The PDK used here is ASAP7 with modified .lib files: the timing, capacitance and power values were changed, while the .lef, .gds and wire RC files are unchanged. All results below are for the modified .lib, and differ from what the original PDK gives.

===== config.mk =====
export PLATFORM = asap7
export DESIGN_NAME = fetch_unit_flat
export DESIGN_NICKNAME = d
export VERILOG_FILES = /design/src/rtl/cpu_pkg.sv /design/src/rtl/fetch_unit_if.sv /design/src/rtl/fetch_unit_pc_reg.sv /design/src/rtl/fetch_unit.sv /design/src/flat_wrapper.sv
export SDC_FILE = /design/constraint.sdc
export NUM_CORES = 1
export LEC_CHECK = 0
export BUFFER_PORTS_ARGS = -buffer_cell BUFx2_ASAP7_75t_R
export CAP_MARGIN = 10
export CELL_PAD_IN_SITES_DETAIL_PLACEMENT = 1
export CELL_PAD_IN_SITES_GLOBAL_PLACEMENT = 2
export CORE_ASPECT_RATIO = 1.4
export CORE_MARGIN = 2
export CORE_UTILIZATION = 30
export CORNER = WC
export DETAILED_ROUTE_END_ITERATION = 7
export GPL_TIMING_DRIVEN = 0
export PLACE_DENSITY_LB_ADDON = 0.25
export SLEW_MARGIN = 20
export SYNTH_ARGS = -nofsm -noshare
export SYNTH_HDL_FRONTEND = slang
export SYNTH_HIERARCHICAL = 1
export SYNTH_MINIMUM_KEEP_SIZE = 0
export SYNTH_SLANG_ARGS = --single-unit
export TNS_END_PERCENT = 30
export WC_NLDM_LIB_FILES = /design/modified/asap7sc7p5t_AO_RVT_SS_nldm_211120.lib /design/modified/asap7sc7p5t_INVBUF_RVT_SS_nldm_220122.lib /design/modified/asap7sc7p5t_OA_RVT_SS_nldm_211120.lib /design/modified/asap7sc7p5t_SIMPLE_RVT_SS_nldm_211120.lib /design/modified/asap7sc7p5t_SEQ_RVT_SS_nldm_220123.lib

===== constraint.sdc =====
# times in ps, capacitances in fF
create_clock -name clk -period 490 [get_ports clk]
set_input_delay 49 -clock clk [delete_from_list [all_inputs] [get_ports clk]]
set_output_delay 49 -clock clk [all_outputs]
set_load 1 [all_outputs]

===== src/rtl/cpu_pkg.sv =====
// Shared constants and types for the instruction-fetch front end.
// Contents: XLEN, INSTR_BYTES, NOP_INSTR, DEFAULT_RESET_VECTOR, and the fetch halt FSM state type.
// No logic; imported by the fetch unit, its interface and its PC register.
package cpu_pkg;
  localparam int XLEN        = 32;
  localparam int INSTR_BYTES = 4;

  localparam logic [XLEN-1:0] NOP_INSTR            = 32'h0000_0013;
  localparam logic [XLEN-1:0] DEFAULT_RESET_VECTOR = 32'h0000_0000;

  // Used only when misaligned-redirect checking is built in.
  typedef enum logic {
    ST_RUN  = 1'b0,
    ST_HALT = 1'b1
  } fetch_state_t;
endpackage


===== src/rtl/fetch_unit_if.sv =====
// Bundle of the fetch unit's control, instruction-memory and IF/ID signals.
// Ports: stall, redirect_valid/target in; imem_addr out and imem_rdata in; if_valid/instr/pc/pc4 out.
// With FETCH_MISALIGN_CHK_EN defined, if_misalign is also carried (fetch unit drives it).
interface fetch_unit_if;
  import cpu_pkg::*;

  logic            stall;
  logic            redirect_valid;
  logic [XLEN-1:0] redirect_target;
  logic [XLEN-1:0] imem_addr;
  logic [XLEN-1:0] imem_rdata;
  logic            if_valid;
  logic [XLEN-1:0] if_instr;
  logic [XLEN-1:0] if_pc;
  logic [XLEN-1:0] if_pc4;
`ifdef FETCH_MISALIGN_CHK_EN
  logic            if_misalign;
`endif

  // Fetch unit side.
  modport master (
    input  stall, redirect_valid, redirect_target, imem_rdata,
`ifdef FETCH_MISALIGN_CHK_EN
    output if_misalign,
`endif
    output imem_addr, if_valid, if_instr, if_pc, if_pc4
  );

  // Environment side: hazard unit, EX redirect, instruction memory, IF/ID register.
  modport slave (
    output stall, redirect_valid, redirect_target, imem_rdata,
`ifdef FETCH_MISALIGN_CHK_EN
    input  if_misalign,
`endif
    input  imem_addr, if_valid, if_instr, if_pc, if_pc4
  );
endinterface


===== src/rtl/fetch_unit_pc_reg.sv =====
// Fetch PC state: next sequential address, address of the data in flight, and its valid bit.
// Ports: clk, rst (async active-high); load/load_addr, advance; fetch_pc, resp_pc, resp_valid.
// Priority: load over advance; with neither asserted every register holds.
module fetch_pc_reg
  import cpu_pkg::*;
#(
  parameter logic [XLEN-1:0] RESET_VECTOR = DEFAULT_RESET_VECTOR
) (
  input  logic            clk,
  input  logic            rst,
  input  logic            load,
  input  logic [XLEN-1:0] load_addr,
  input  logic            advance,
  output logic [XLEN-1:0] fetch_pc,
  output logic [XLEN-1:0] resp_pc,
  output logic            resp_valid
);
  always_ff @(posedge clk or posedge rst) begin
    if (rst) begin
      fetch_pc   <= RESET_VECTOR;
      resp_pc    <= '0;
      resp_valid <= 1'b0;
    end else if (load) begin
      resp_pc    <= load_addr;
      fetch_pc   <= load_addr + XLEN'(INSTR_BYTES);
      resp_valid <= 1'b1;
    end else if (advance) begin
      // Increment wraps modulo 2^32 with no flag.
      resp_pc    <= fetch_pc;
      fetch_pc   <= fetch_pc + XLEN'(INSTR_BYTES);
      resp_valid <= 1'b1;
    end
  end
endmodule


===== src/rtl/fetch_unit.sv =====
// Instruction-fetch initiator: sequential PC, stall replay, redirect squash, IF/ID presentation.
// Ports: clk, rst (async active-high), bus (fetch_unit_if.master). Optional FETCH_MISALIGN_CHK_EN
// adds if_misalign and a halt on misaligned redirect targets; otherwise target[1:0] is forced to 00.
module fetch_unit
  import cpu_pkg::*;
#(
  parameter logic [31:0] RESET_VECTOR = DEFAULT_RESET_VECTOR,
  parameter int          XLEN         = 32
) (
  input  logic          clk,
  input  logic          rst,
  fetch_unit_if.master  bus
);
  logic [XLEN-1:0] fetch_pc;
  logic [XLEN-1:0] resp_pc;
  logic            resp_valid;
  logic [XLEN-1:0] target_eff;
  logic [XLEN-1:0] addr_sel;
  logic            advance;
  logic            halt;

`ifdef FETCH_MISALIGN_CHK_EN
  fetch_state_t state_q;
  fetch_state_t state_d;

  // Misaligned targets are kept verbatim so the offending PC is visible downstream.
  assign target_eff = bus.redirect_target;

  always_ff @(posedge clk or posedge rst) begin
    if (rst) state_q <= ST_RUN;
    else     state_q <= state_d;
  end

  // Only a redirect can enter or leave the halt state.
  always_comb begin
    state_d = state_q;
    if (bus.redirect_valid) begin
      state_d = (bus.redirect_target[1:0] != 2'b00) ? ST_HALT : ST_RUN;
    end
  end

  assign halt            = (state_q == ST_HALT);
  assign bus.if_misalign = halt;
`else
  assign target_eff = bus.redirect_target & ~XLEN'(3);
  assign halt       = 1'b0;
`endif

  // Address select. Replaying resp_pc under stall keeps imem_rdata stable next cycle.
  always_comb begin
    addr_sel = fetch_pc;
    advance  = 1'b0;
    if (bus.redirect_valid) begin
      addr_sel = target_eff;
    end else if (halt || (bus.stall && resp_valid)) begin
      addr_sel = resp_pc;
    end else begin
      // Fill (stall with nothing in flight) and normal advance update identically.
      advance  = 1'b1;
    end
  end

  fetch_pc_reg #(
    .RESET_VECTOR (RESET_VECTOR)
  ) u_pc_reg (
    .clk        (clk),
    .rst        (rst),
    .load       (bus.redirect_valid),
    .load_addr  (addr_sel),
    .advance    (advance),
    .fetch_pc   (fetch_pc),
    .resp_pc    (resp_pc),
    .resp_valid (resp_valid)
  );

  assign bus.imem_addr = addr_sel;

  // Data returning during a redirect cycle belongs to the wrong path.
  assign bus.if_valid = resp_valid & ~bus.redirect_valid;
  assign bus.if_instr = (bus.if_valid && !halt) ? bus.imem_rdata : NOP_INSTR;
  assign bus.if_pc    = resp_pc;
  assign bus.if_pc4   = resp_pc + XLEN'(INSTR_BYTES);
endmodule


===== src/flat_wrapper.sv =====
// flat-port wrapper written by rule: the top's interface ports become plain ports
module fetch_unit_flat import cpu_pkg::*;
#(
  parameter logic [31:0] RESET_VECTOR = DEFAULT_RESET_VECTOR,
  parameter int          XLEN         = 32
)
  (clk, rst, bus_stall, bus_redirect_valid, bus_redirect_target, bus_imem_rdata, bus_imem_addr, bus_if_valid, bus_if_instr, bus_if_pc, bus_if_pc4);
  fetch_unit_if bus_i ();
  input  logic clk;
  input  logic rst;
  input wire logic [$bits(bus_i.stall)-1:0] bus_stall;
  input wire logic [$bits(bus_i.redirect_valid)-1:0] bus_redirect_valid;
  input wire logic [$bits(bus_i.redirect_target)-1:0] bus_redirect_target;
  input wire logic [$bits(bus_i.imem_rdata)-1:0] bus_imem_rdata;
  output wire logic [$bits(bus_i.imem_addr)-1:0] bus_imem_addr;
  output wire logic [$bits(bus_i.if_valid)-1:0] bus_if_valid;
  output wire logic [$bits(bus_i.if_instr)-1:0] bus_if_instr;
  output wire logic [$bits(bus_i.if_pc)-1:0] bus_if_pc;
  output wire logic [$bits(bus_i.if_pc4)-1:0] bus_if_pc4;
  assign bus_i.stall = bus_stall;
  assign bus_i.redirect_valid = bus_redirect_valid;
  assign bus_i.redirect_target = bus_redirect_target;
  assign bus_i.imem_rdata = bus_imem_rdata;
  assign bus_imem_addr = bus_i.imem_addr;
  assign bus_if_valid = bus_i.if_valid;
  assign bus_if_instr = bus_i.if_instr;
  assign bus_if_pc = bus_i.if_pc;
  assign bus_if_pc4 = bus_i.if_pc4;
  fetch_unit #(.RESET_VECTOR(RESET_VECTOR), .XLEN(XLEN)) u_core (.clk(clk), .rst(rst), .bus(bus_i));
endmodule

===== asap7_excerpts/config.mk =====
# Some lines of asap7/config.mk
# A value set with ?= is a default, which the design's own settings replace.
export DONT_USE_CELLS          = *x1p*_ASAP7* *xp*_ASAP7*
export DONT_USE_CELLS          += SDF* ICG*
export IO_PLACER_H             ?= M4
export IO_PLACER_V             ?= M5
export MIN_ROUTING_LAYER       ?= M2
export MIN_CLK_ROUTING_LAYER   ?= M4
export MAX_ROUTING_LAYER       ?= M7

===== asap7_excerpts/tech.lef =====
# Some lines of asap7/lef/asap7_tech_1x_201209.lef
LAYER M1
  TYPE ROUTING ;
  DIRECTION VERTICAL ;
  PITCH 0.036 ;
  WIDTH 0.018 ;
END M1
LAYER M2
  TYPE ROUTING ;
  DIRECTION HORIZONTAL ;
  WIDTH 0.018 ;
  PITCH 0.045 0.036 ;
END M2
LAYER M3
  TYPE ROUTING ;
  DIRECTION VERTICAL ;
  PITCH 0.036 ;
  WIDTH 0.018 ;
END M3
LAYER M4
  TYPE ROUTING ;
  DIRECTION HORIZONTAL ;
  PITCH 0.048 ;
  WIDTH 0.024 ;
END M4
LAYER M5
  TYPE ROUTING ;
  DIRECTION VERTICAL ;
  PITCH 0.048 ;
  WIDTH 0.024 ;
END M5
LAYER M6
  TYPE ROUTING ;
  DIRECTION HORIZONTAL ;
  PITCH 0.064 ;
  WIDTH 0.032 ;
END M6
LAYER M7
  TYPE ROUTING ;
  DIRECTION VERTICAL ;
  PITCH 0.064 ;
  WIDTH 0.032 ;
  TYPE ROUTING ;
  DIRECTION VERTICAL ;
END M7
# Some lines of asap7/lef/asap7sc7p5t_28_R_1x_220121a.lef
SITE asap7sc7p5t
  CLASS CORE ;
  SIZE 0.054 BY 0.270 ;
END asap7sc7p5t

===== asap7_excerpts/setRC.tcl =====
# Some lines of asap7/setRC.tcl
# Resistance in kohm and capacitance in fF, per um of wire. Final timing uses extracted values instead.
set_layer_rc -layer M2 -resistance 4.62311E-02 -capacitance 1.84542E-01
set_layer_rc -layer M3 -resistance 3.63251E-02 -capacitance 1.53955E-01
set_layer_rc -layer M4 -resistance 2.03083E-02 -capacitance 1.89434E-01
set_layer_rc -layer M5 -resistance 1.93005E-02 -capacitance 1.71593E-01
set_layer_rc -layer M6 -resistance 1.18619E-02 -capacitance 1.76146E-01
set_layer_rc -layer M7 -resistance 1.25311E-02 -capacitance 1.47030E-01
set_wire_rc -signal -resistance 3.23151E-02 -capacitance 1.73323E-01
set_wire_rc -clock -resistance 5.13971E-02 -capacitance 1.44549E-01

===== asap7_excerpts/modified/cells.lib =====
/* Modified .lib (not the original ASAP7 values) */
/* Excerpt of the modified library that the flow read. Cells: for some kinds of gate, the type with
   the most total area after synthesis of run 1. It also covers part of the worst setup path after
   layout of run 1. Delay tables are given for some arcs of that path, cut to the rows and columns
   near its slews and loads. Of an arc's conditions, only those that set its delay on the path are
   kept. The other tables are samples, cut to their first index points. Units and nominal
   conditions, the same in each file, are given once. Other cells, attributes and tables are
   omitted. */
/* /design/modified/asap7sc7p5t_AO_RVT_SS_nldm_211120.lib (modified) */
library (asap7sc7p5t_AO_RVT_SS_nldm_211120) {
  delay_model : table_lookup;
  capacitive_load_unit (1,ff);
  leakage_power_unit : "1pW";
  time_unit : "1ps";
  voltage_unit : "1V";
  input_threshold_pct_fall : 50;
  input_threshold_pct_rise : 50;
  nom_voltage : 0.63;
  output_threshold_pct_fall : 50;
  output_threshold_pct_rise : 50;
  slew_lower_threshold_pct_fall : 10;
  slew_lower_threshold_pct_rise : 10;
  slew_upper_threshold_pct_fall : 90;
  slew_upper_threshold_pct_rise : 90;
  lu_table_template (delay_template_7x7_x1) {
    variable_1 : input_net_transition;
    variable_2 : total_output_net_capacitance;
  }
  power_lut_template (power_template_7x7_x1) {
    variable_1 : input_transition_time;
    variable_2 : total_output_net_capacitance;
  }
  cell (AO21x1_ASAP7_75t_R) {
    area : 0.08748;
    leakage_power () {
      value : 1930.64;
    }
    pin (Y) {
      direction : output;
      function : "(A1 * A2) + (B)";
      max_capacitance : 46.08;
      timing () {
        related_pin : "A1";
        timing_sense : positive_unate;
        timing_type : combinational;
        cell_rise (delay_template_7x7_x1) {
          index_1 ("20, 40");
          index_2 ("0.72, 1.44");
          values ( \
            "15.2353, 18.0374", \
            "17.5865, 20.4236" \
          );
        }
      }
      internal_power () {
        related_pin : "B";
        when : "(!A1 * !A2)";
        rise_power (power_template_7x7_x1) {
          index_1 ("5, 10, 20");
          index_2 ("0.72, 1.44, 2.88");
          values ( \
            "0.113943, 0.117681, 0.120537", \
            "0.110642, 0.114525, 0.117651", \
            "0.104574, 0.108009, 0.111899" \
          );
        }
      }
    }
    pin (A1) {
      direction : input;
      capacitance : 0.648278;
    }
    pin (A2) {
      direction : input;
      capacitance : 0.665598;
    }
    pin (B) {
      direction : input;
      capacitance : 0.666718;
    }
  }
}
/* /design/modified/asap7sc7p5t_INVBUF_RVT_SS_nldm_220122.lib (modified) */
library (asap7sc7p5t_INVBUF_RVT_SS_nldm_211120) {
  lu_table_template (delay_template_7x7_x1) {
    variable_1 : input_net_transition;
    variable_2 : total_output_net_capacitance;
  }
  cell (BUFx2_ASAP7_75t_R) {
    area : 0.0729;
    leakage_power () {
      value : 2432.81;
    }
    pin (Y) {
      direction : output;
      function : "A";
      max_capacitance : 92.16;
    }
    pin (A) {
      direction : input;
      capacitance : 0.663515;
    }
  }
  cell (BUFx6f_ASAP7_75t_R) {
    area : 0.1458;
    pin (Y) {
      direction : output;
      function : "A";
      max_capacitance : 184.32;
      timing () {
        related_pin : "A";
        timing_sense : positive_unate;
        timing_type : combinational;
        cell_rise (delay_template_7x7_x1) {
          index_1 ("40, 80, 160");
          index_2 ("5.76, 11.52");
          values ( \
            "34.591, 41.0126", \
            "43.5955, 50.1083", \
            "56.3335, 63.0437" \
          );
        }
      }
    }
    pin (A) {
      direction : input;
      capacitance : 1.4662;
    }
  }
  cell (INVx1_ASAP7_75t_R) {
    area : 0.04374;
    leakage_power () {
      value : 827.375;
    }
    pin (Y) {
      direction : output;
      function : "!A";
      max_capacitance : 46.08;
    }
    pin (A) {
      direction : input;
      capacitance : 0.659793;
    }
  }
  cell (INVx3_ASAP7_75t_R) {
    area : 0.0729;
    pin (Y) {
      direction : output;
      function : "!A";
      max_capacitance : 92.16;
      timing () {
        related_pin : "A";
        timing_sense : negative_unate;
        timing_type : combinational;
        cell_fall (delay_template_7x7_x1) {
          index_1 ("20, 40, 80");
          index_2 ("5.76, 11.52, 23.04");
          values ( \
            "14.8719, 22.0511, 36.3247", \
            "20.1934, 27.9824, 42.3484", \
            "27.7305, 38.4477, 54.2907" \
          );
        }
      }
    }
    pin (A) {
      direction : input;
      capacitance : 1.87207;
    }
  }
}
/* /design/modified/asap7sc7p5t_OA_RVT_SS_nldm_211120.lib (modified) */
library (asap7sc7p5t_OA_RVT_SS_nldm_211120) {
  lu_table_template (delay_template_7x7_x1) {
    variable_1 : input_net_transition;
    variable_2 : total_output_net_capacitance;
  }
  cell (OA21x2_ASAP7_75t_R) {
    area : 0.10206;
    leakage_power () {
      value : 1921.67;
    }
    pin (Y) {
      direction : output;
      function : "(A1 * B) + (A2 * B)";
      max_capacitance : 92.16;
      timing () {
        related_pin : "B";
        timing_sense : positive_unate;
        timing_type : combinational;
        when : "(A1 * !A2)";
        cell_fall (delay_template_7x7_x1) {
          index_1 ("10, 20");
          index_2 ("2.88, 5.76");
          values ( \
            "28.0166, 34.9747", \
            "31.3843, 38.3521" \
          );
        }
      }
    }
    pin (A1) {
      direction : input;
      capacitance : 0.502745;
    }
    pin (A2) {
      direction : input;
      capacitance : 0.532066;
    }
    pin (B) {
      direction : input;
      capacitance : 0.520976;
    }
  }
}
/* /design/modified/asap7sc7p5t_SIMPLE_RVT_SS_nldm_211120.lib (modified) */
library (asap7sc7p5t_SIMPLE_RVT_SS_nldm_211120) {
  lu_table_template (delay_template_7x7_x1) {
    variable_1 : input_net_transition;
    variable_2 : total_output_net_capacitance;
  }
  power_lut_template (power_template_7x7_x1) {
    variable_1 : input_transition_time;
    variable_2 : total_output_net_capacitance;
  }
  cell (AND3x1_ASAP7_75t_R) {
    area : 0.08748;
    leakage_power () {
      value : 1613.35;
    }
    pin (Y) {
      direction : output;
      function : "(A * B * C)";
      max_capacitance : 46.08;
      timing () {
        related_pin : "A";
        timing_sense : positive_unate;
        timing_type : combinational;
        cell_rise (delay_template_7x7_x1) {
          index_1 ("5, 10, 20");
          index_2 ("0.72, 1.44");
          values ( \
            "19.0942, 22.5677", \
            "19.8149, 23.2679", \
            "21.467, 24.9302" \
          );
        }
      }
      internal_power () {
        related_pin : "C";
        rise_power (power_template_7x7_x1) {
          index_1 ("5, 10");
          index_2 ("0.72, 1.44");
          values ( \
            "0.117118, 0.12147", \
            "0.114323, 0.118578" \
          );
        }
      }
    }
    pin (A) {
      direction : input;
      capacitance : 0.680348;
    }
    pin (B) {
      direction : input;
      capacitance : 0.633805;
    }
    pin (C) {
      direction : input;
      capacitance : 0.632825;
    }
  }
  cell (NAND2x1_ASAP7_75t_R) {
    area : 0.08748;
    leakage_power () {
      value : 805.721;
    }
    pin (Y) {
      direction : output;
      function : "(!A) + (!B)";
      max_capacitance : 46.08;
      timing () {
        related_pin : "B";
        timing_sense : negative_unate;
        timing_type : combinational;
        cell_fall (delay_template_7x7_x1) {
          index_1 ("20, 40");
          index_2 ("0.72, 1.44, 2.88, 5.76");
          values ( \
            "10.6488, 13.5105, 18.4647, 28.3349", \
            "13.7453, 17.6751, 23.8616, 33.9547" \
          );
        }
      }
    }
    pin (A) {
      direction : input;
      capacitance : 1.00814;
    }
    pin (B) {
      direction : input;
      capacitance : 1.00764;
    }
  }
  cell (NOR2x1_ASAP7_75t_R) {
    area : 0.08748;
    leakage_power () {
      value : 1054.97;
    }
    pin (Y) {
      direction : output;
      function : "(!A * !B)";
      max_capacitance : 46.08;
      timing () {
        related_pin : "A";
        timing_sense : negative_unate;
        timing_type : combinational;
        cell_rise (delay_template_7x7_x1) {
          index_1 ("5, 10, 20");
          index_2 ("0.72, 1.44, 2.88");
          values ( \
            "8.78516, 11.7147, 17.5099", \
            "9.81338, 12.7647, 18.5837", \
            "11.5934, 14.5667, 20.4211" \
          );
        }
      }
    }
    pin (A) {
      direction : input;
      capacitance : 1.07183;
    }
    pin (B) {
      direction : input;
      capacitance : 1.08945;
    }
  }
  cell (OR3x1_ASAP7_75t_R) {
    area : 0.08748;
    leakage_power () {
      value : 829.201;
    }
    pin (Y) {
      direction : output;
      function : "(A) + (B) + (C)";
      max_capacitance : 46.08;
    }
    pin (A) {
      direction : input;
      capacitance : 0.598605;
    }
    pin (B) {
      direction : input;
      capacitance : 0.556884;
    }
    pin (C) {
      direction : input;
      capacitance : 0.557452;
    }
  }
  cell (OR4x1_ASAP7_75t_R) {
    area : 0.10206;
    pin (Y) {
      direction : output;
      function : "(A) + (B) + (C) + (D)";
      max_capacitance : 46.08;
      timing () {
        related_pin : "C";
        timing_sense : positive_unate;
        timing_type : combinational;
        cell_fall (delay_template_7x7_x1) {
          index_1 ("10, 20, 40");
          index_2 ("0.72, 1.44");
          values ( \
            "54.5584, 60.6201", \
            "56.3526, 62.4073", \
            "59.6715, 65.7214" \
          );
        }
      }
    }
    pin (A) {
      direction : input;
      capacitance : 0.603847;
    }
    pin (B) {
      direction : input;
      capacitance : 0.555769;
    }
    pin (C) {
      direction : input;
      capacitance : 0.55138;
    }
    pin (D) {
      direction : input;
      capacitance : 0.572191;
    }
  }
  cell (TIEHIx1_ASAP7_75t_R) {
    area : 0.04374;
    leakage_power () {
      value : 0.981812;
    }
    pin (H) {
      direction : output;
      function : "1";
    }
  }
  cell (XOR2x2_ASAP7_75t_R) {
    area : 0.16038;
    leakage_power () {
      value : 4509.4;
    }
    pin (Y) {
      direction : output;
      function : "(A * !B) + (!A * B)";
      max_capacitance : 92.16;
      timing () {
        related_pin : "A";
        timing_sense : positive_unate;
        timing_type : combinational;
        when : "!B";
        cell_rise (delay_template_7x7_x1) {
          index_1 ("5, 10");
          index_2 ("1.44, 2.88, 5.76");
          values ( \
            "26.8892, 31.8592, 40.4226", \
            "28.0748, 33.0342, 41.5915" \
          );
        }
      }
    }
    pin (A) {
      direction : input;
      capacitance : 1.07601;
    }
    pin (B) {
      direction : input;
      capacitance : 1.14447;
    }
  }
}
/* /design/modified/asap7sc7p5t_SEQ_RVT_SS_nldm_220123.lib (modified) */
library (asap7sc7p5t_SEQ_RVT_SS_nldm_220123) {
  lu_table_template (delay_template_7x7) {
    variable_1 : input_net_transition;
    variable_2 : total_output_net_capacitance;
  }
  power_lut_template (passive_power_template_7x1) {
    variable_1 : input_transition_time;
  }
  cell (DFFASRHQNx1_ASAP7_75t_R) {
    area : 0.37908;
    leakage_power () {
      value : 4244.65;
    }
    pin (QN) {
      direction : output;
      function : "IQN";
      max_capacitance : 46.08;
      timing () {
        related_pin : "CLK";
        timing_sense : non_unate;
        timing_type : rising_edge;
        cell_rise (delay_template_7x7) {
          index_1 ("20, 40");
          index_2 ("1.44, 2.88");
          values ( \
            "54.3661, 62.5891", \
            "58.5884, 66.8096" \
          );
        }
      }
    }
    pin (CLK) {
      direction : input;
      capacitance : 0.533798;
      internal_power () {
        when : "(!D * !RESETN * !SETN * !QN)";
        rise_power (passive_power_template_7x1) {
          index_1 ("5, 10, 20");
          values ( \
            "0.197409, 0.195947, 0.193632" \
          );
        }
      }
    }
    pin (D) {
      direction : input;
      capacitance : 0.649208;
    }
    pin (RESETN) {
      direction : input;
      capacitance : 0.865951;
    }
    pin (SETN) {
      direction : input;
      capacitance : 1.26248;
    }
    ff (IQN,IQNN) {
      clear : "!SETN";
      clocked_on : "CLK";
      next_state : "!D";
      preset : "!RESETN";
    }
  }
}

The following results are with the modified .lib, not the original.
# [After elaboration in Yosys (flattened, before gate mapping)]
# Index checks and enable logic that the tools add are counted.
# W data, S select, Z words.
[op_classes] mux=11 bitwise_logic=2 reduce_logical=2 add_sub_neg=3
[op_table] cell="$mux W32" count=7
[op_table] cell="$add A32 B3 Y32 const B" count=3
[op_table] cell="$mux W1" count=4
[op_table] cell="$reduce_bool A2 Y1" count=1
[op_table] cell="$and A1 B1 Y1" count=1
[op_table] cell="$logic_and A1 B1 Y1" count=1
[op_table] cell="$not A1 Y1" count=1
[totals] output_inout_bits=129 register_bits=65 elab_cells=21

# [Longest topological paths before layout]
# Gate-level depths: netlist of run 1.
[depth] depth_word=5 mapped_depth=13

# [Hierarchy]
# The synthesis of run 1 kept the hierarchy.
[modules_own_cells] mod="fetch_pc_reg" n_inst=1 area_per_inst_um2=60.347 seq_area_each_um2=24.640 cells_each=454
[modules_own_cells] mod="fetch_unit" n_inst=1 area_per_inst_um2=25.530 seq_area_each_um2=0.000 cells_each=260

# [Worst setup path before layout of run 1]
# OpenSTA, ideal clock, no wires.
[synth_timing] kind="reg-to-reg" start="register u_core.u_pc_reg.resp_valid" end="register u_core.u_pc_reg.fetch_pc[31]" setup_ps=6.4 setup_slack_ps=-65.5 arrival_ps=549.1 required_ps=483.6 path_stages_with_launch=14 cell_sequence="DFFASRHQNx1 INVx1 BUFx3 NAND2x1 BUFx2 AO21x1 AO21x1 NAND3x1 AO222x2 OR4x1 OR3x2 OR4x1 OA211x2 BUFx6f"
[synth_between] elab_chain_cells=5
[synth_rtl] item="from (decl)" line="fetch_unit_pc_reg.sv:16" source="output logic resp_valid"
[synth_rtl] item="from (signal assigned)" line="fetch_unit_pc_reg.sv:22" source="resp_valid <= 1'b0;"
[synth_rtl] item="from (signal assigned)" line="fetch_unit_pc_reg.sv:26" source="resp_valid <= 1'b1;"
[synth_rtl] item="from (signal assigned)" line="fetch_unit_pc_reg.sv:31" source="resp_valid <= 1'b1;"
[synth_rtl] item="$logic_and A1 B1 Y1" line="fetch_unit.sv:55" source="end else if (halt || (bus.stall && resp_valid)) begin"
[synth_rtl] item="$mux W32" line="fetch_unit.sv:55"
[synth_rtl] item="$mux W32" line="fetch_unit.sv:53" source="if (bus.redirect_valid) begin"
[synth_rtl] item="named net bus_imem_addr[10]" line="flat_wrapper.sv:15" source="output wire logic [$bits(bus_i.imem_addr)-1:0] bus_imem_addr;"
[synth_rtl] item="$add A32 B3 Y32" line="fetch_unit_pc_reg.sv:25" source="fetch_pc <= load_addr + XLEN'(INSTR_BYTES);"
[synth_rtl] item="$mux W32" line="fetch_unit_pc_reg.sv:23" source="end else if (load) begin"
[synth_rtl] item="to (signal assigned)" line="fetch_unit_pc_reg.sv:25"
[synth_rtl] item="to (signal assigned)" line="fetch_unit_pc_reg.sv:30" source="fetch_pc <= fetch_pc + XLEN'(INSTR_BYTES);"
[synth_rtl] item="to (decl)" line="fetch_unit_pc_reg.sv:14" source="output logic [XLEN-1:0] fetch_pc,"
# The timed path passes the listed nets, and every way through them passes these cells.
# A chain may end at the register's enable or synchronous reset.

# [Worst setup path after layout of run 1]
[layout_timing] start="register u_core.u_pc_reg.resp_valid" end="register u_core.u_pc_reg.fetch_pc[28]"
[layout_between] elab_chain_cells=5
[layout_rtl] item="$logic_and A1 B1 Y1 *" line="fetch_unit.sv:55"
[layout_rtl] item="$mux W32" line="fetch_unit.sv:55"
[layout_rtl] item="$mux W32" line="fetch_unit.sv:53"
[layout_rtl] item="$add A32 B3 Y32" line="fetch_unit_pc_reg.sv:25"
[layout_rtl] item="$mux W32" line="fetch_unit_pc_reg.sv:23"
# Every way passes the cells marked *; elsewhere a longest branch is shown, timed or not.

# [The excerpt's cells in the synthesized netlist of run 1]
[synth_cell_usage] cell_type="DFFASRHQNx1" count=65 area_um2=24.640
[synth_cell_usage] cell_type="AO21x1" count=97 area_um2=8.486
[synth_cell_usage] cell_type="AND3x1" count=71 area_um2=6.211
[synth_cell_usage] cell_type="NAND2x1" count=65 area_um2=5.686
[synth_cell_usage] cell_type="OA21x2" count=37 area_um2=3.776
[synth_cell_usage] cell_type="XOR2x2" count=20 area_um2=3.208
[synth_cell_usage] cell_type="INVx1" count=73 area_um2=3.193
[synth_cell_usage] cell_type="BUFx2" count=41 area_um2=2.989
[synth_cell_usage] cell_type="OR3x1" count=19 area_um2=1.662
[synth_cell_usage] cell_type="OR4x1" count=10 area_um2=1.021
[synth_cell_usage] cell_type="NOR2x1" count=10 area_um2=0.875
[synth_cell_usage] cell_type="BUFx6f" count=2 area_um2=0.292
[synth_cell_usage] cell_type="TIEHIx1" count=1 area_um2=0.044
[synth_cell_usage] cell_type="types not in the excerpt (27)" count=203 area_um2=23.795
[synth_cell_usage] cell_type="total" count=714 area_um2=85.876

# [Slew, load and delay along the final worst setup path of run 1]
# With extracted wires. A load is pins plus wire; the timer also models wire resistance, so a delay can differ from the table's value at that load.
[layout_launch] kind="reg-to-reg" launch_clk_at_ps=93.2
[layout_arcs] cell_type="DFFASRHQNx1" arc="CLK->QN" edges="rise->rise" input_wire_delay_ps=0.0 input_transition_ps=33.8 load_cap_fF=2.71 cell_delay_ps=64.4
[layout_arcs] cell_type="INVx3" arc="A->Y" edges="rise->fall" input_wire_delay_ps=0.2 input_transition_ps=36.8 load_cap_fF=8.19 cell_delay_ps=21.9
[layout_arcs] cell_type="NAND2x2" arc="B->Y" edges="fall->rise" input_wire_delay_ps=1.7 input_transition_ps=28.7 load_cap_fF=8.78 cell_delay_ps=34.7
[layout_arcs] cell_type="BUFx6f" arc="A->Y" edges="rise->rise" input_wire_delay_ps=0.9 input_transition_ps=60.4 load_cap_fF=6.57 cell_delay_ps=39.7
[layout_arcs] cell_type="AO21x1" arc="A1->Y" edges="rise->rise" input_wire_delay_ps=1.0 input_transition_ps=22.7 load_cap_fF=0.84 cell_delay_ps=16.0
[layout_arcs] cell_type="AO21x1" arc="A2->Y" edges="rise->rise" input_wire_delay_ps=0.1 input_transition_ps=10.2 load_cap_fF=2.12 cell_delay_ps=19.2
[layout_arcs] cell_type="NAND2x1" arc="B->Y" edges="rise->fall" input_wire_delay_ps=0.3 input_transition_ps=20.8 load_cap_fF=1.87 cell_delay_ps=15.1
[layout_arcs] cell_type="OA21x2" arc="B->Y" edges="fall->fall" input_wire_delay_ps=0.1 input_transition_ps=19.6 load_cap_fF=3.02 cell_delay_ps=31.5
[layout_arcs] cell_type="OR4x1" arc="A->Y" edges="fall->fall" input_wire_delay_ps=0.2 input_transition_ps=23.9 load_cap_fF=1.51 cell_delay_ps=57.6
[layout_arcs] cell_type="BUFx6f" arc="A->Y" edges="fall->fall" input_wire_delay_ps=0.1 input_transition_ps=29.5 load_cap_fF=3.95 cell_delay_ps=31.4
[layout_arcs] cell_type="OR4x1" arc="D->Y" edges="fall->fall" input_wire_delay_ps=0.9 input_transition_ps=14.3 load_cap_fF=2.45 cell_delay_ps=69.1
[layout_arcs] cell_type="OR4x1" arc="C->Y" edges="fall->fall" input_wire_delay_ps=0.2 input_transition_ps=39.3 load_cap_fF=1.35 cell_delay_ps=64.8
[layout_arcs] cell_type="NAND3x1" arc="C->Y" edges="fall->rise" input_wire_delay_ps=0.1 input_transition_ps=29.1 load_cap_fF=0.85 cell_delay_ps=23.4
[layout_capture] arrival_ps=588.1 required_ps=562.6 setup_slack_ps=-25.5

The following results are with the modified .lib, not the original.
==> impl_metrics.toml, run 1 <==
[synth]
ys_warn_count = 34
synthesis.area_um2 = 85.9
synth_xor_area_share_pct = 8.71
yosys.area_share.simple_pct = 33.2
syn-mean-instance-area_um2 = 0.120
synth_ff_type = "DFFASRHQNx1"
synth_comb_area_leader = "simple AND/OR/NAND/NOR gates"
synthDistinctLibCells = 40
synth-seq-cells = 65
synth-compound-area-share_pct = 20.5
synthTopCellsByCount = "97 x AO21x1, 73 x INVx1, 71 x AND3x1, 70 x AND2x2"
yosysTopAreaCellShare_pct = 28.7
synth_area_leader_cell = "DFFASRHQNx1"
synth_top_cells_by_area = "DFFASRHQNx1 29%, AO21x1 9.9%, AND3x1 7.2%"
async_flop_share_pct = 100
synth_most_common_cell = "AO21x1"
synthAdderAreaFrac_pct = 0
ys_seq_area_share_pct = 28.7
syn_inst = 714

[placed_design]
dpl.hpwl_mm = 2.64
post_dp_cell_area_um2 = 108
io_buffer_count = 194
gp_congestion = 0.580
post-place-cells = 1120
dp_slack_ps = -96.7

[grt]
grt_pass1_wl_mm = 4.83
grt_remaining_overflow = 0
gr-usage-all-layers_pct = 9.04
grt_max_degree = 24
grt_pass1_vias = 7515

[sta]
worstMarginPinSlew_ps = 112
layout_worst_path_cycle_share_pct = 105
rsz0062_at_grt = "true"
timing.final.ws_setup_ps = -25.5
period_needed_ps = 515
maxSlewViolCount = 0
timing.slew.headroom_pct = 65.1
finClkSkew_ps = 7.81
finalHoldViolations = 0
fmax_ghz = 1.94
setup_viol = 5

[cts]
root_buffer = "BUFx4"
cts_tree = "built"
h-tree-depth = 3
cts_buffer_depth = 2
clk_pin_slew_ps = 35
clkLatencyLatePin_ps = 95
clock-sinks = 65
cts-buffers-inserted = 9

[routing]
viasPerCell = 6.89
wl_mm = 3.39
first_iter_violations = 131
ant_nets = 0
drtPass1Iterations = 5
wire_per_inst_um = 2.93
post-route-drc-count = 0
num_vias = 7968

[critical_path]
start_kind = "flop"
path_max_fanout = 6
crit_path_max_incr_delay_ps = 69
crit_required_ps = 563
cp_data_arrival_time_ps = 588
worstSetupEndpointType = "flop"
crit_type = "reg -> reg"
path_cells = "INVx3 -> NAND2x2 -> BUFx6f -> AO21x1 -> AO21x1 -> NAND2x1 -> OA21x2 -> OR4x1 -> BUFx6f -> OR4x1 -> OR4x1 -> NAND3x1"
cp_common_cell = "OR4x1"
slowest_stage = "OR4x1"

[layout]
n_antenna_cell = 0
fillers = 1942
drive_gt1_share_pct = 47.1
area_growth_pct = 30.5
utilization_pct = 40.0
multi_input_area_um2 = 54.2
nNetsFinal = 1074
seq_area_um2 = 24.6
final_cells = 1156
final_area_um2 = 112

[pwr]
cellLeakagePower_nw = 1300
ir_drop_v = 0.00135
power.total_mw = 0.499
p_per_area_mw_per_mm2 = 4450

[floorplan]
core_um2 = 280
rows = 73
start_util_pct = 30.7
die_area_um2 = 440
dieWidth_um = 18.3
die_y_um = 24.0
ioPinCount = 197

[job]
max-cap-violations = 0

[hold_path]
hp-class = "in -> reg"

[status]
outcome = "finished, violations left"
failed_checks = "negative setup slack"
## per-stage QoR
| stage | hold WS (ps) | setup TNS [ps] |
|---|---|---|
| finish | 12.0 | -72.0 |
| global route | 3.26 | -147 |
| CTS | 6.63 | -125 |
| detailed placement | 49.9 | -793 |
| global placement | 49.2 | -863 |
| floorplan | 47.8 | -50.1 |
## metal layers
metal	routed length (um)	global-route usage [%]	up-vias
M7	0	0	-
M6	0	0	0
M5	147	2.91	0
M4	306	3.90	126
M3	1720	19.4	466
M2	1210	17.6	4450
M1	-	-	2926
## cells by family (layout without fill, tap and decap cells)
logic type                after synthesis  in the layout
and+or+nand+nor                       302            302
AOI/OAI and AO/OA                     176            176
buffers and inverters                 124            356
DFF                                    65             65
xor gates and xnor gates               46             46
other                                   1             65
## cells in the final DEF (no fill, tap or decap), types with 6 or more instances in the layout
cell type and instances:
AND2x2 70, AND3x1 71, AND4x1 11, AND5x1 11
AO21x1 88, AO21x2 9, AOI21x1 10, BUFx2 243
BUFx3 6, BUFx4 9, BUFx6f 11, DFFASRHQNx1 65
INVx1 73, NAND2x1 62, NAND3x1 6, NOR2x1 10
OA211x2 6, OA21x2 37, OAI21x1 12, OR2x2 13
OR3x1 19, OR4x1 10, TIEHIx1 65, XNOR2x2 19
XOR2x1 7, XOR2x2 20
## repair_timing
item | in CTS | in global routing
hold buffers | 1 | 0
setup buffers | 20 | 4
setup endpoints to repair | 14 | 17
endpoints found under the hold margin | 21 | 0
cloned | 1 | 0
pin swaps | 16 | 13
resized for setup | 25 | 7
## area by class of cell
cell class                 instances  share of cell area, %
clock inverter                     4                  0.208
timing repair buffer             221                   15.0
clock buffer                      11                   1.16
tie                               65                   2.54
sequential                        65                   22.0
buffer                            46                   3.92
tap                              146                   3.80
multi-input combinational        524                   48.4
inverter                          74                   2.95
## worst paths after layout
check                           slack, ps  depth (start not counted)                           end                         from
worst max-delay path                  -25                         12  u_core/u_pc_reg/fetch_pc[28]   u_core/u_pc_reg/resp_valid
worst min-delay path                   12                          4    u_core/u_pc_reg/resp_pc[8]       bus_redirect_target[8]
worst max register to register        -25                         12  u_core/u_pc_reg/fetch_pc[28]   u_core/u_pc_reg/resp_valid
worst min register to register         49                          1   u_core/u_pc_reg/resp_pc[14]  u_core/u_pc_reg/resp_pc[14]
max in group asynchronous             341                          5   u_core/u_pc_reg/resp_pc[10]                          rst
min in group asynchronous              14                          3    u_core/u_pc_reg/resp_pc[0]                          rst
## power breakdown
group / switching, mW / leakage [nW] / internal [mW] / total [mW]
clock network: 0.0534 / 32.2 / 0.0409 / 0.0944
registers: 0.0170 / 165 / 0.118 / 0.135
logic: 0.132 / 1110 / 0.136 / 0.269
## critical path, delay by kind of cell (launching register included)
kind | cells | cell delay [ps]
AOI/OAI and AO/OA | 3 | 67
buffers and inverters | 3 | 93
DFF | 1 | 64
and+or+nand+nor | 6 | 265
(Power assumes the default switching activity.)
==> run 2, diff against run 1 <==
- RECOVER_POWER: not set -> 25
The following results are with the modified .lib, not the original.
==> impl_metrics.toml, run 2 (same netlist as run 1, synthesis figures left out) <==
[critical_path]
start_kind = "flop"
rr_worst_depth = 12
cp_data_arrival_time_ps = 588
endpoint = "u_core/u_pc_reg/fetch_pc[28]"
path_max_fanout = 6
crit_start = "u_core/u_pc_reg/resp_valid"
worstSetupEndpointType = "flop"
crit_required_ps = 563
crit-reg2reg-launch = "u_core/u_pc_reg/resp_valid"
r2r-end = "u_core/u_pc_reg/fetch_pc[28]"
ff2ff_setup_slack_ps = -26
crit_type = "reg -> reg"

[job]
max-cap-violations = 0

[placed_design]
gp_congestion = 0.580
io_buffer_count = 194
dp_slack_ps = -96.7
post_dp_cell_area_um2 = 108
dpl.hpwl_mm = 2.64

[pwr]
ir_drop_v = 0.00135
p_per_area_mw_per_mm2 = 4460
cellLeakagePower_nw = 1290

[layout]
final_common_cell = "BUFx2"
nNetsFinal = 1074
final_area_um2 = 112
multi_input_area_um2 = 54.2
drive_gt1_share_pct = 47.0
n_antenna_cell = 0
area_growth_pct = 30.0
seq_area_um2 = 24.6
final_cell_mix = "245 x BUFx2, 88 x AO21x1, 74 x INVx1, 71 x AND3x1, 70 x AND2x2"
utilization_pct = 39.9
fillers = 1945

[sta]
maxSlewViolCount = 0
finClkSkew_ps = 7.86
worstMarginPinSlew_ps = 276
timing.final.ws_setup_ps = -25.8
hold_ws_ps = 11.9
finalHoldViolations = 0
setup_viol = 5
timing.slew.headroom_pct = 13.9
layout_worst_path_cycle_share_pct = 105
fmax_ghz = 1.94
period_needed_ps = 516
rsz0062_at_grt = "true"
tns_ps = -73.2

[floorplan]
dieWidth_um = 18.3
ioPinCount = 197
rows = 73
die_y_um = 24.0
core_um2 = 280
start_util_pct = 30.7
die_area_um2 = 440

[grt]
grt_pass1_vias = 7515
grt_remaining_overflow = 0
grt_max_degree = 24
grt_pass1_wl_mm = 4.83
gr-usage-all-layers_pct = 9.04

[cts]
clkLatencyLatePin_ps = 96
cts_buffer_depth = 2
clock-sinks = 65
h-tree-depth = 3
root_buffer = "BUFx4"
clk_pin_slew_ps = 35
cts_tree = "built"
cts-buffers-inserted = 9

[status]
failed_checks = "negative setup slack"
outcome = "finished, violations left"

[routing]
post-route-drc-count = 0
wire_per_inst_um = 2.93
first_iter_violations = 129
viasPerCell = 6.85
drtPass1Iterations = 5
num_vias = 7922
wl_mm = 3.39
ant_nets = 0

[hold_path]
hp-class = "in -> reg"
[run 2: changes by cell type in the layout (fill, tap and decap cells not counted)]
cell / previous run / this run
BUFx12f: 4 / 2
BUFx2: 243 / 245
INVx1: 73 / 74
INVx3: 4 / 3
[run 2: cell type report]
cell class | instances | area share [%]
multi-input combinational | 524 | 48.6
tap | 146 | 3.81
tie | 65 | 2.55
timing repair buffer | 221 | 14.8
buffer | 46 | 3.93
inverter | 74 | 2.94
clock inverter | 4 | 0.209
clock buffer | 11 | 1.16
sequential | 65 | 22.1
[run 2: through the flow]
stage               power, mW  cells
global route            0.518   1156
finish                  0.498   1156
CTS                     0.500   1153
detailed placement      0.404   1120
floorplan               0.328    778
global placement        0.402   1118
[run 2: repair_timing]
item                                    in CTS  in global routing
endpoints found under the hold margin       21                  0
endpoints found under the setup margin      14                 17
setup buffers                               20                  4
hold buffers                                 1                  0
resized for setup                           25                  7
gates cloned                                 1                  0
pin swaps                                   16                 13
[run 2: how the worst min path moves through the flow]
| stage | start | endpoint | slack (ps) | depth (start not counted) |
|---|---|---|---|---|
| after floorplan | u_core/u_pc_reg/resp_pc[14] | u_core/u_pc_reg/resp_pc[14] | 48 | 1 |
| after global placement | u_core/u_pc_reg/resp_pc[14] | u_core/u_pc_reg/resp_pc[14] | 49 | 1 |
| after detailed placement | u_core/u_pc_reg/resp_pc[31] | u_core/u_pc_reg/resp_pc[31] | 50 | 1 |
| after CTS | bus_redirect_target[8] | u_core/u_pc_reg/resp_pc[8] | 7 | 4 |
| after global routing | bus_redirect_target[8] | u_core/u_pc_reg/resp_pc[8] | 3 | 4 |
| final | bus_redirect_target[8] | u_core/u_pc_reg/resp_pc[8] | 12 | 4 |
[run 2: routing by layer]
layer  global-route usage [%]  wire [um]  up-vias
M1                          -          -     2926
M3                       19.4       1720      452
M6                          0          0        0
M2                       17.6       1210     4418
M5                       2.91        147        0
M7                          0          0        -
M4                       3.90        308      126
[run 2: power by group]
| part | leakage [nW] | internal, mW | total (mW) | switching, mW |
|---|---|---|---|---|
| logic | 1090 | 0.135 | 0.268 | 0.131 |
| registers | 165 | 0.118 | 0.135 | 0.0170 |
| clock network | 32.2 | 0.0409 | 0.0944 | 0.0535 |
| total | 1290 | 0.295 | 0.498 | 0.202 |
[run 2: worst max-delay path: stages (launching register included)]
cell and delay (ps):
DFFASRHQNx1 64, INVx3 22, NAND2x2 35, BUFx6f 40, AO21x1 16, AO21x1 19
NAND2x1 15, OA21x2 32, OR4x1 58, BUFx6f 31, OR4x1 69, OR4x1 65
NAND3x1 23
